===== src/rtl/regfile_wb_sequencer.sv =====
// Write-back scheduler for a single-write-port Y86-64 register file.
// Splits dual-destination transactions into an E write followed by an M write.
module regfile_wb_sequencer #(
  parameter int DATA_W = 64,
  parameter int CNT_W  = 16
) (
  input  logic              clk,
  input  logic              reset,
  input  logic              wb_valid,
  output logic              wb_ready,
  input  logic [3:0]        dstE,
  input  logic [3:0]        dstM,
  input  logic [DATA_W-1:0] valE,
  input  logic [DATA_W-1:0] valM,
  output logic              wr_en,
  output logic [3:0]        wr_addr,
  output logic [DATA_W-1:0] wr_data,
  output logic [14:0]       pend_mask,
  output logic [CNT_W-1:0]  retire_cnt
);

  localparam logic [3:0] REG_NONE = 4'hF;

  typedef enum logic {
    S_IDLE,
    S_ISSUE_M
  } state_t;

  state_t state, state_nxt;

  logic              accept;
  logic              e_valid;
  logic              m_valid;
  logic              split;

  logic              wr_en_nxt;
  logic [3:0]        wr_addr_nxt;
  logic [DATA_W-1:0] wr_data_nxt;

  logic              m_load;
  logic [3:0]        m_addr;
  logic [DATA_W-1:0] m_data;

  // Ready is gated by reset directly so it drops without waiting for an edge.
  assign wb_ready = (state == S_IDLE) && !reset;
  assign accept   = wb_valid && wb_ready;
  assign e_valid  = (dstE != REG_NONE);
  assign m_valid  = (dstM != REG_NONE);
  assign split    = e_valid && m_valid && (dstE != dstM);

  // NOTE: sequential state uses non-blocking (<=) so every register samples
  // pre-edge values; blocking here would create order-dependent simulation.
  always_ff @(posedge clk or posedge reset) begin
    if (reset) begin
      state <= S_IDLE;
    end else begin
      state <= state_nxt;
    end
  end

  always_comb begin
    state_nxt = state;
    case (state)
      S_IDLE:    if (accept && split) state_nxt = S_ISSUE_M;
      S_ISSUE_M: state_nxt = S_IDLE;
      default:   state_nxt = S_IDLE;
    endcase
  end

  // NOTE: every output of this block is given a default first so no path
  // leaves a variable unassigned, which would infer a latch.
  always_comb begin
    wr_en_nxt   = 1'b0;
    wr_addr_nxt = REG_NONE;
    wr_data_nxt = wr_data;
    m_load      = 1'b0;
    case (state)
      S_IDLE: begin
        if (accept) begin
          // Same-register E/M collapses to a single write of valM (popq %rsp).
          if (m_valid && !split) begin
            wr_en_nxt   = 1'b1;
            wr_addr_nxt = dstM;
            wr_data_nxt = valM;
          end else if (e_valid) begin
            wr_en_nxt   = 1'b1;
            wr_addr_nxt = dstE;
            wr_data_nxt = valE;
            m_load      = split;
          end
        end
      end
      S_ISSUE_M: begin
        wr_en_nxt   = 1'b1;
        wr_addr_nxt = m_addr;
        wr_data_nxt = m_data;
      end
      default: ;
    endcase
  end

  always_ff @(posedge clk or posedge reset) begin
    if (reset) begin
      wr_en   <= 1'b0;
      wr_addr <= REG_NONE;
      wr_data <= '0;
    end else begin
      wr_en   <= wr_en_nxt;
      wr_addr <= wr_addr_nxt;
      wr_data <= wr_data_nxt;
    end
  end

  // NOTE: the M buffer is a single register, not a memory array, so it is
  // cleared on reset; a reset in ISSUE_M must leave nothing to replay.
  always_ff @(posedge clk or posedge reset) begin
    if (reset) begin
      m_addr <= REG_NONE;
      m_data <= '0;
    end else if (m_load) begin
      m_addr <= dstM;
      m_data <= valM;
    end
  end

  always_ff @(posedge clk or posedge reset) begin
    if (reset) begin
      retire_cnt <= '0;
    end else if (accept) begin
      retire_cnt <= retire_cnt + 1'b1;
    end
  end

  always_comb begin
    pend_mask = '0;
    for (int r = 0; r < 15; r++) begin
      pend_mask[r] = (wr_en && (wr_addr == 4'(r))) ||
                     ((state == S_ISSUE_M) && (m_addr == 4'(r)));
    end
  end

endmodule


===== config.mk =====
export PLATFORM = asap7
export DESIGN_NAME = regfile_wb_sequencer
export DESIGN_NICKNAME = d
export VERILOG_FILES = /design/src/rtl/regfile_wb_sequencer.sv
export SDC_FILE = /design/constraint.sdc
export NUM_CORES = 1
export LEC_CHECK = 0
export BUFFER_PORTS_ARGS = -buffer_cell BUFx2_ASAP7_75t_R
export CAP_MARGIN = 5
export CORE_ASPECT_RATIO = 0.75
export CORE_UTILIZATION = 45
export CORNER = WC
export DETAILED_ROUTE_END_ITERATION = 10
export PLACE_DENSITY = 0.79
export REMOVE_ABC_BUFFERS = 1
export SYNTH_ARGS = -nofsm -noshare
export SYNTH_HDL_FRONTEND = slang
export SYNTH_SLANG_ARGS = --single-unit

===== constraint.sdc =====
# times in ps, capacitances in fF
create_clock -name clk -period 1805 [get_ports clk]
set_input_delay 451.25 -clock clk [delete_from_list [all_inputs] [get_ports clk]]
set_output_delay 451.25 -clock clk [all_outputs]
set_load 1 [all_outputs]

Yosys cells after proc, flatten, opt, wreduce, memory -nomap -nowiden
Cells that the tools add are included.
{"block": "word_totals", "reg_bits": 154, "latch_bits": 0, "ramBits": 0, "romBits": 0, "in_bits": 139, "mem_count": 0}
{"block": "classes", "add_sub_neg": 1, "mul": 0, "div": 0, "order_cmp": 0, "n_eq_ne": 33, "n_shift": 0, "muxes": 18, "bitwise_logic": 1, "reduce_logical": 56}
{"op": "64-bit 2-to-1 mux", "n": 3}
{"op": "64-bit case mux with 2 select lines", "n": 1}
{"op": "4-bit equality test (second input constant)", "n": 14}
{"op": "1-bit logical AND", "n": 36}
{"op": "4-bit by 3-bit equality test with 1-bit output (second input constant)", "n": 8}
{"op": "16-bit by 1-bit adder with 16-bit output (second input constant)", "n": 1}
{"op": "4-bit by 2-bit equality test with 1-bit output (second input constant)", "n": 4}
{"op": "1-bit logical OR", "n": 15}
{"op": "4-bit 2-to-1 mux", "n": 3}
{"op": "4-bit by 1-bit equality test with 1-bit output (second input constant)", "n": 2}
{"op": "4-bit zero test", "n": 2}
{"op": "1-bit 2-to-1 mux", "n": 8}
{"op": "4-bit != test (second input constant)", "n": 2}
{"op": "4-bit case mux with 2 select lines", "n": 1}
{"op": "4-bit != test", "n": 1}
{"op": "1-bit case mux with 2 select lines", "n": 2}
{"op": "3-bit by 2-bit != test with 1-bit output (second input constant)", "n": 1}
{"op": "1-bit zero test", "n": 2}
{"op": "2-bit != test (second input constant)", "n": 1}
{"op": "2-bit AND reduction", "n": 1}
{"op": "1-bit inverter", "n": 1}

Longest topological paths before layout
Gate-level depths: netlist of the first run.
{"block": "logic_depth", "word_depth": 8, "depth_mapped": 8, "ltp_nobuf": 5}

Worst setup path before layout of the first run
No wires, ideal clock.
{"block": "synth_path", "kind": "input -> output", "start": "input reset", "end": "output wb_ready", "t_arrival_ps": 1372.7, "slack_ps": -18.9, "stages": 2, "n_path_buf": 0, "path_cell_list": "INVx1 -> AND2x2"}
{"block": "synth_between", "elab_chain_cells": 2}
{"item": "from (decl)", "line": "8", "text": "input logic reset,"}
{"item": "1-bit zero test (no line)"}
{"item": "1-bit logical AND", "line": "45", "text": "assign wb_ready = (state == S_IDLE) && !reset;"}
{"item": "to (decl)", "line": "10", "text": "output logic wb_ready,"}
Every way passes these cells.

Worst setup path in the final report of the first run
Ends and elaborated chain as after synthesis.

==> results of run 1 <==
==> critical path, stage by stage <==
cell and delay [ps]:
BUFx2 36, INVx4 76, AND2x2 61, BUFx2 29
==> sequential cells by signal (all words and copies together), names as in the netlist <==
signal      cells
m_data         64
wr_en           1
m_addr          4
retire_cnt     16
wr_addr         4
state           1
wr_data        64
==> kinds of logic (layout without fill, tap and decap cells) <==
| kind of cell | count (synthesis) | in the layout |
|---|---|---|
| other cells | 1 | 154 |
| xor+xnor | 20 | 20 |
| simple gates | 314 | 314 |
| compound gates | 339 | 339 |
| buf+inv | 238 | 407 |
| flops | 154 | 154 |
==> where the power goes <==
part | leakage [nW] | total [mW] | internal [mW] | switching, mW
clock | 103 | 0.0737 | 0.0420 | 0.0316
combinational | 1160 | 0.0838 | 0.0447 | 0.0380
sequential | 394 | 0.112 | 0.0957 | 0.0162
==> path summary, 6_finish.rpt <==
path	end	slack [ps]
worst max-delay path	wb_ready	688
worst min-delay path	m_data[17]$_DFFE_PP0P_	102
worst max register to register	m_data[0]$_DFFE_PP0P_	1130
worst min register to register	m_data[17]$_DFFE_PP0P_	102
max in group asynchronous	wr_addr[0]$_DFF_PP1_	1175
min in group asynchronous	retire_cnt[12]$_DFFE_PP0P_	372
==> cell type report <==
class	count	share of cell area, %
clock buffer	24	2.676
clock inverter	7	0.3787
inverter	118	3.081
multi-input combinational	673	42.12
sequential	154	34.46
tap	114	1.962
tie	154	3.976
timing repair buffer	258	11.35
==> through the flow <==
step                      setup WS (ps)  utilization, %  TNS [ps]  power (mW)
after floorplan                  -562.8               -    -35492      0.1742
after global placement            689.4           51.74         0      0.1957
after detailed placement          688.5           51.74         0      0.1969
after CTS                         688.4           53.37         0      0.2703
after global routing              676.5           53.37         0      0.2784
final                             688.0           53.37         0      0.2699
==> layer usage <==
metal	global-route usage (%)	vias up
M1	-	4290
M2	27.49	6606
M3	21.74	1146
M4	3.837	176
M5	3.200	0
M6	0	0
M7	0	-
==> layout by cell type (no fill, tap or decap), drive strengths merged <==
cell / netlist / layout
OA21: 69 / 69
AOI22: 14 / 14
NOR3: 1 / 1
AND3: 5 / 5
AO21: 54 / 54
OR2: 2 / 2
XNOR2: 16 / 16
NAND2: 85 / 85
OR5: 6 / 6
XOR2: 4 / 4
BUF: 120 / 282
OR3: 73 / 73
OA211: 66 / 66
OAI21: 8 / 8
AO32: 64 / 64
OA22: 12 / 12
NAND3: 1 / 1
OAI22: 52 / 52
OR4: 19 / 19
DFFASRHQN: 154 / 154
AND4: 55 / 55
INV: 118 / 125
NOR2: 5 / 5
AND2: 62 / 62
TIEHI: 1 / 154
==> run summary, run 1 <==
Site Rows - 57
Post-CTS setup buffer count - 0
M4 wire length - 557 µm
Layout cell share with drive strength beyond 1 - 37.68%
DR WL M3 - 1783 µm
Initial DRC Count - 310
Slew Limit Fails - 0
CP startpoint - reset
Yosys warns - 1
Critical Path AT - 666 ps
Fin. Hold Viols - 0
Max-cap violation count - 0
Min Hold Slack - 101.9 ps
RSZ-0062 raised after global routing - no
TritonCTS clock tree - done
CTS Buf Count - 17
Combinational family with the most area after synthesis - compound AO/OA/AOI/OAI gates
Routed len/inst - 2.537 µm
Die Area - 396.8 µm²
# nets final - 1515
Most frequent cells after synthesis - 154 x DFFASRHQNx1, 117 x INVx1, 97 x BUFx2
Routed WL - 3811 µm
GRT Residual Overflow - 0
Global-route wire length before repair - 5839 µm
Worst r2r path cells - 6
Area fraction in compound gates after synthesis - 27.21%
Hold_buf cts - 0
Count leader, synth - DFFASRHQNx1
Slew at the pin closest to its max-slew limit - 314.1 ps
Worst Hold Launch - m_data[17]$_DFFE_PP0P_
Port buffer count - 239
Post-synth top area share - 40.49%
Sequential area share after synthesis - 40.49%
First drt pass iteration count - 4
Drt drc - 0
Mapped Area - 144.2 µm²
Syn-to-layout area delta - 17.49%
Vias in the first global route - 10941
Routed Antenna Nets - 0
Cell area after layout - 169.4 µm²
Pwr dens - 1593 nW/µm²
Synth Register Bits - 154
Non-filler cells, final - 1502
Period utilization - 61.88%
Placed cell area - 164.2 µm²
Synthesized area per cell - 0.1353 µm²
Clk Latency, worst-skew pair - 125 ps
Die height - 17.50 µm
Crit start category - primary input
Min Tclk post-route - 1117 ps
Multi-input logic area - 71.35 µm²
Xor-xnor portion of the synthesized cell area - 2.235%
P_leak - 1655 nW
RD Place Congestion - 0.5460
Htree depth - 4
Placed cell count - 1471
Root buf cell - BUFx4
Fmax - 895.2 MHz
Diode count - 0
Final setup fails - 0
Worst rel slew slack - 1.855%
Reg-to-Reg Start - state$_DFF_PP0_
Die width - 22.67 µm
Vias/cell - 8.134
Critical path fanouts, max - 51
Max Used Layer - M5
Worst IR drop on VDD - 0.6419 mV
Io pins - 240
GR Util All Layers - 11.43%
Crit path kind - in2out
Post-synthesis simple-gate area fraction - 20.03%
Starting density of the core - 45.42%
Vias - 12218
CORE AREA - 317.5 µm²
Clk slew on worst S/H paths - 23 ps
Async S/R FF share, synth - 100.0%
Placed wire-length estimate - 2448 µm
Largest net degree at the start of global routing - 109
Mapped Cells - 1066
Post-synthesis adder-cell area fraction - 0%
Post-CTS sizing - 0
Register Area - 58.38 µm²
Synth top area cells - DFFASRHQNx1 40%, OA211x2 5.3%, OAI22x1 5.3%
Worst EP required - 1354 ps
Worst hold path depth - 2
Post-synth top area cell - DFFASRHQNx1
Netlist cell types - 30
Clk buf depth - 2
Status - complete, no violations
HP Class - reg2reg
Main flop type after synthesis - DFFASRHQNx1
Fin Clk Skew - 7.413 ps
Crit end category - output pin
WL M2 - 1315 µm
Num Clock Sinks - 154
Fillers - 1618
No activity file was read; power rests on OpenSTA's default activity.
==> run 2: changes to the inputs <==
--- a/config.mk
+++ b/config.mk
@@ -5,13 +5,14 @@
 export SDC_FILE = /design/constraint.sdc
 export NUM_CORES = 1
 export LEC_CHECK = 0
+export ABC_AREA = 1
 export BUFFER_PORTS_ARGS = -buffer_cell BUFx2_ASAP7_75t_R
 export CAP_MARGIN = 5
 export CORE_ASPECT_RATIO = 0.75
 export CORE_UTILIZATION = 45
 export CORNER = WC
 export DETAILED_ROUTE_END_ITERATION = 10
-export PLACE_DENSITY = 0.79
+export PLACE_DENSITY = 0.77
 export REMOVE_ABC_BUFFERS = 1
 export SYNTH_ARGS = -nofsm -noshare
 export SYNTH_HDL_FRONTEND = slang
==> constraint.sdc (replaced) <==
# times in ps, capacitances in fF
create_clock -name clk -period 1160 [get_ports clk]
set_input_delay 290 -clock clk [delete_from_list [all_inputs] [get_ports clk]]
set_output_delay 290 -clock clk [all_outputs]
set_load 1 [all_outputs]
==> run summary, run 2 <==
RD Place Congestion - 0.5709 (+4.6%)
Synthesized area per cell - 0.1343 µm² (-0.71%)
Final setup fails - 0 (unchanged)
Min Tclk post-route - 859.1 ps
TritonCTS clock tree - done
Num Clock Sinks - 154 (unchanged)
Die Area - 361.6 µm² (-8.9%)
HP Class - reg2reg
Root buf cell - BUFx4
Count leader, synth - INVx1
Period utilization - 74.06%
Layout cell share with drive strength beyond 1 - 23.34% (-14 points)
CTS Buf Count - 17 (unchanged)
Mapped Area - 130.0 µm² (-9.8%)
Synth Register Bits - 154 (unchanged)
Most common cell after layout, fill and taps aside - BUFx2
Largest net degree at the start of global routing - 92 (-16%)
Htree depth - 4 (unchanged)
Async S/R FF share, synth - 100.0% (unchanged)
Fmax - 1164 MHz
Worst rel slew slack - 14.03% (+12 points)
Global-route wire length before repair - 4634 µm (-21%)
First drt pass iteration count - 4 (unchanged)
Max Used Layer - M5
Die height - 16.72 µm (-4.5%)
Crit path kind - reg2out
Crit end category - output pin
Hold_buf cts - 0 (unchanged)
Critical Path AT - 569 ps (-97 ps)
Synth top area cells - DFFASRHQNx1 45%, OAI21x1 12%, INVx1 7.6%
Post-CTS setup buffer count - 0 (unchanged)
RSZ-0062 raised after global routing - no
Site Rows - 54 (-5.3%)
Fillers - 1551 (-4.1%)
Leading cell types in the layout, fill and taps excluded - 244 x BUFx2, 227 x INVx1, 154 x DFFASRHQNx1, 154 x TIEHIx1, 135 x OAI21x1
Fin. Hold Viols - 0 (unchanged)
Clk Latency, worst-skew pair - 124 ps (about the same)
Port buffer count - 239 (unchanged)
Pwr Total - 421.9 µW (+56%)
# nets final - 1454 (-4.0%)
Drt drc - 0 (unchanged)
Yosys warns - 1 (unchanged)
Critical path fanouts, max - 50 (-2.0%)
Final Util - 55.03% (+1.7 points)
Initial DRC Count - 203 (-35%)
GR Util All Layers - 9.855% (-1.6 points)
Slew at the pin closest to its max-slew limit - 275.1 ps (-38.95 ps)
Max-cap violation count - 0 (unchanged)
Post-synth top area cell - DFFASRHQNx1
Multi-input logic area - 54.62 µm² (-23%)
Diode count - 0 (unchanged)
Register Area - 58.38 µm² (unchanged)
Most frequent cells after synthesis - 227 x INVx1, 154 x DFFASRHQNx1, 135 x OAI21x1
Routed Antenna Nets - 0 (unchanged)
P_leak - 1434 nW (-13%)
DR WL M3 - 1334 µm (-25%)
Vias - 9846 (-19%)
Sequential area share after synthesis - 44.90% (+4.4 points)
Routed len/inst - 2.025 µm (-20%)
Clk buf depth - 2 (unchanged)
Netlist cell types - 30 (unchanged)
M4 wire length - 431 µm (-23%)
Post-synth top area share - 44.90% (+4.4 points)
Worst EP required - 870 ps (-484 ps)
Main flop type after synthesis - DFFASRHQNx1
Io pins - 240 (unchanged)
Status - complete, no violations
Slew Limit Fails - 0 (unchanged)
Fin Clk Skew - 7.662 ps (+0.2483 ps)
CORE AREA - 285.0 µm² (-10%)
Syn-to-layout area delta - 20.63%
Vias in the first global route - 9244 (-16%)
Largest regs - m_data (64), wr_data (64), retire_cnt (16)
Crit start category - register
Placed wire-length estimate - 2059 µm (-16%)
Starting density of the core - 45.62% (+0.19 points)
Mapped Cells - 968 (-9.2%)
WL M2 - 1041 µm (-21%)
Routed WL - 2908 µm (-24%)
Worst IR drop on VDD - 0.8382 mV (+31%)
Min Hold Slack - 81.51 ps (-20.36 ps)
GRT Residual Overflow - 0 (unchanged)
Vias/cell - 6.857 (-16%)
Die width - 21.63 µm (-4.6%)
Clk slew on worst S/H paths - 23 ps (about the same)
Total negative slack - 0 ps (unchanged)
Pwr dens - 2690 nW/µm² (+69%)
Post-CTS sizing - 0 (unchanged)
## run 2: cell types whose count changed in the layout (fill, tap and decap cells not counted), sizes merged, moves of 52 or more
cell,previous run,this run
NOR2,5,84
OAI21,8,135
INV,125,239
AND4,55,2
OA211,66,0
OAI22,52,0
AND2,62,2
OA21,69,2
NAND2,85,16
## run 2: power by group
| part | total (mW) | internal, mW | switching (mW) |
|---|---|---|---|
| logic | 0.140 | 0.0602 | 0.0790 |
| clock network | 0.114 | 0.0659 | 0.0479 |
| registers | 0.168 | 0.148 | 0.0193 |
| total | 0.422 | 0.274 | 0.146 |
## run 2: cell type report
class                           count  share of cell area [%]
Clock inverter                      8                  0.4276
Multi-Input combinational cell    508                   34.82
Inverter                          231                   6.563
Tie cell                          154                   4.295
Timing Repair Buffer              249                   11.74
Clock buffer                       24                   2.919
Sequential cell                   154                   37.22
Tap cell                          108                   2.008
## run 2: final timing paths
path / startpoint / end / slack (ps) / cells past startpoint
max reg2reg: state$_DFF_PP0_ / m_data[24]$_DFFE_PP0P_ / 538 / 6
min reg2reg: m_data[30]$_DFFE_PP0P_ / m_data[30]$_DFFE_PP0P_ / 82 / 1
max in group asynchronous: reset / m_data[22]$_DFFE_PP0P_ / 721 / 3
max: state$_DFF_PP0_ / pend_mask[2] / 301 / 4
min in group asynchronous: reset / retire_cnt[2]$_DFFE_PP0P_ / 199 / 2
min: m_data[30]$_DFFE_PP0P_ / m_data[30]$_DFFE_PP0P_ / 82 / 1
## run 2: critical path, stage by stage, from the launching register on
cell,delay [ps]
DFFASRHQNx1,140
INVx4,132
AND3x1,89
AO32x1,43
BUFx2,30
## run 2: layer usage
| metal | up-vias | global-route usage, % |
|---|---|---|
| M4 | 138 | 4.496 |
| M3 | 730 | 18.52 |
| M6 | 0 | 0 |
| M7 | - | 0 |
| M5 | 0 | 2.378 |
| M2 | 5343 | 23.28 |
| M1 | 3635 | - |
## run 2: metrics by stage
stage / cells / setup slack (ps) / area, µm²
detailed placement: 1404 / 261.6 / 151.6
global placement: 1404 / 274.6 / 151.6
global route: 1436 / 275.8 / 156.8
finish: 1436 / 300.9 / 156.8
floorplan: 1047 / -207.7 / 129.9
CTS: 1436 / 295.2 / 156.8
## run 2: cells by family (layout without fill, tap and decap cells)
family | after synthesis | count (layout) | synth area share, %
buffers and inverters | 305 | 512 | 13.05
xor gates and xnor gates | 15 | 15 | 1.850
AOI/OAI and AO/OA | 296 | 296 | 26.44
other | 1 | 154 | 0.03364
DFF | 154 | 154 | 44.90
and+or+nand+nor | 197 | 197 | 13.72
==> run 3: changes to the inputs <==
--- a/config.mk
+++ b/config.mk
@@ -12,7 +12,7 @@
 export CORE_UTILIZATION = 45
 export CORNER = WC
 export DETAILED_ROUTE_END_ITERATION = 10
-export PLACE_DENSITY = 0.77
+export PLACE_DENSITY = 0.79
 export REMOVE_ABC_BUFFERS = 1
 export SYNTH_ARGS = -nofsm -noshare
 export SYNTH_HDL_FRONTEND = slang
==> constraint.sdc (replaced) <==
# times in ps, capacitances in fF
create_clock -name clk -period 700 [get_ports clk]
set_input_delay 175 -clock clk [delete_from_list [all_inputs] [get_ports clk]]
set_output_delay 175 -clock clk [all_outputs]
set_load 1 [all_outputs]
==> run summary, run 3 (same netlist as run 2, synthesis figures left out) <==
Htree depth - 4 (unchanged)
Largest regs - m_data (64), wr_data (64), retire_cnt (16)
P_leak - 1469 nW (+2.5%)
Critical Path AT - 485 ps (-84 ps)
Clk slew on worst S/H paths - 25 ps (+2 ps)
Diode count - 0 (unchanged)
Port buffer count - 239 (unchanged)
RSZ-0062 raised after global routing - no
Die Area - 361.6 µm² (unchanged)
Routed Antenna Nets - 0 (unchanged)
Crit end category - output pin
Worst setup margin - 39.53 ps (-261.3 ps)
Fillers - 1490 (-3.9%)
Fin. Hold Viols - 0 (unchanged)
Slew at the pin closest to its max-slew limit - 265.8 ps (-9.332 ps)
Fmax - 1514 MHz
Worst EP required - 525 ps (-345 ps)
Final setup fails - 0 (unchanged)
Clk Latency, worst-skew pair - 125 ps (about the same)
Most common cell after layout, fill and taps aside - BUFx2
Post-CTS setup buffer count - 0 (unchanged)
DR WL M3 - 1366 µm (+2.4%)
Routed WL - 2947 µm (+1.3%)
Critical Path Slowest Stage Cell - DFFASRHQNx1
Drt drc - 0 (unchanged)
Site Rows - 54 (unchanged)
Crit start category - register
Leading cell types in the layout, fill and taps excluded - 247 x BUFx2, 227 x INVx1, 154 x DFFASRHQNx1, 154 x TIEHIx1, 135 x OAI21x1
CP startpoint - state$_DFF_PP0_
Starting density of the core - 45.62% (unchanged)
Die width - 21.63 µm (unchanged)
GR Util All Layers - 9.969% (+0.11 points)
Cell area after layout - 158.1 µm² (+0.80%)
Worst IR drop on VDD - 1.451 mV (+73%)
Pwr dens - 4442 nW/µm² (+65%)
M4 wire length - 425 µm (-1.4%)
Max-cap violation count - 0 (unchanged)
Die height - 16.72 µm (unchanged)
First drt pass iteration count - 4 (unchanged)
Register Area - 58.38 µm² (unchanged)
Min Hold Slack - 62.12 ps (-19.40 ps)
Vias/cell - 6.834 (-0.33%)
Hold_buf cts - 0 (unchanged)
Multi-input logic area - 54.62 µm² (unchanged)
Io pins - 240 (unchanged)
Reg-to-Reg Start - state$_DFF_PP0_
Crit path kind - reg2out
Non-filler cells, final - 1447 (+0.77%)
HP Class - in2async
Min Tclk post-route - 660.5 ps
Vias in the first global route - 9179 (-0.70%)
TritonCTS clock tree - done
Global-route wire length before repair - 4679 µm (+0.97%)
CTS Buf Count - 17 (unchanged)
Placed cell count - 1416 (+0.85%)
Clk buf depth - 2 (unchanged)
Root buf cell - BUFx4
CORE AREA - 285.0 µm² (unchanged)
Worst rel slew slack - 16.94% (+2.9 points)
Placed cell area - 152.8 µm² (+0.82%)
Pwr Total - 702.2 µW (+66%)
Largest net degree at the start of global routing - 76 (-17%)
Total negative slack - 0 ps (unchanged)
Post-CTS sizing - 0 (unchanged)
Status - complete, no violations
Period utilization - 94.35%
Fin Clk Skew - 8.810 ps (+1.148 ps)
GRT Residual Overflow - 0 (unchanged)
Final Util - 55.47% (+0.44 points)
Placed wire-length estimate - 2197 µm (+6.7%)
Critical path fanouts, max - 21 (-58%)
# nets final - 1466 (+0.83%)
Layout cell share with drive strength beyond 1 - 23.97% (+0.63 points)
WL M2 - 1058 µm (+1.6%)
Crit-path cells - INVx4 > AND3x1 > AO32x1 > BUFx2
CP peak stage delay - 141 ps (about the same)
Slew Limit Fails - 0 (unchanged)
Initial DRC Count - 258 (+27%)
Syn-to-layout area delta - 21.60%
Num Clock Sinks - 154 (unchanged)
Routed len/inst - 2.037 µm (+0.57%)
Vias - 9889 (+0.44%)
RD Place Congestion - 0.5531 (-3.1%)
Post-Place Worst Slack - 124.6 ps (-137.0 ps)
-- run 3: cell type report --
cell class | count | share of cell area, %
multi-input cells | 508 | 34.55
repair buffers | 261 | 12.43
clock inverters | 7 | 0.3966
tie cells | 154 | 4.261
inverters | 231 | 6.511
well taps | 108 | 1.992
clock buffers | 24 | 2.933
flip-flops and latches | 154 | 36.93
-- run 3: critical path, delay by kind of cell, from the launching register on --
family | cells | cell delay, ps
and+or+nand+nor | 1 | 68
buffers and inverters | 2 | 107
AOI/OAI and AO/OA | 1 | 44
DFF | 1 | 141
-- run 3: routing by layer --
layer	up-vias	share of wire [%]	global-route usage, %
M5	2	3.1	2.165
M6	0	0.20	0
M7	-	0	0
M3	774	46	18.69
M1	3658	-	-
M4	133	14	4.181
M2	5322	36	24.21
-- run 3: final timing paths --
check                           cells past startpoint  slack [ps]                endpoint
min in group clk                                    3          81  wr_data[4]$_DFFE_PP0P_
worst max-delay path                                4          40            pend_mask[1]
worst max register to register                      5         201  m_data[33]$_DFFE_PP0P_
max in group asynchronous                           3         415   m_addr[2]$_DFFE_PP1P_
worst min register to register                      1          81  m_data[55]$_DFFE_PP0P_
worst min-delay path                                2          62  wr_data[4]$_DFFE_PP0P_
-- run 3: report_power, final --
part           switching [mW]  internal, mW
Sequential             0.0318         0.245
Combinational           0.132         0.101
Clock                  0.0803         0.111
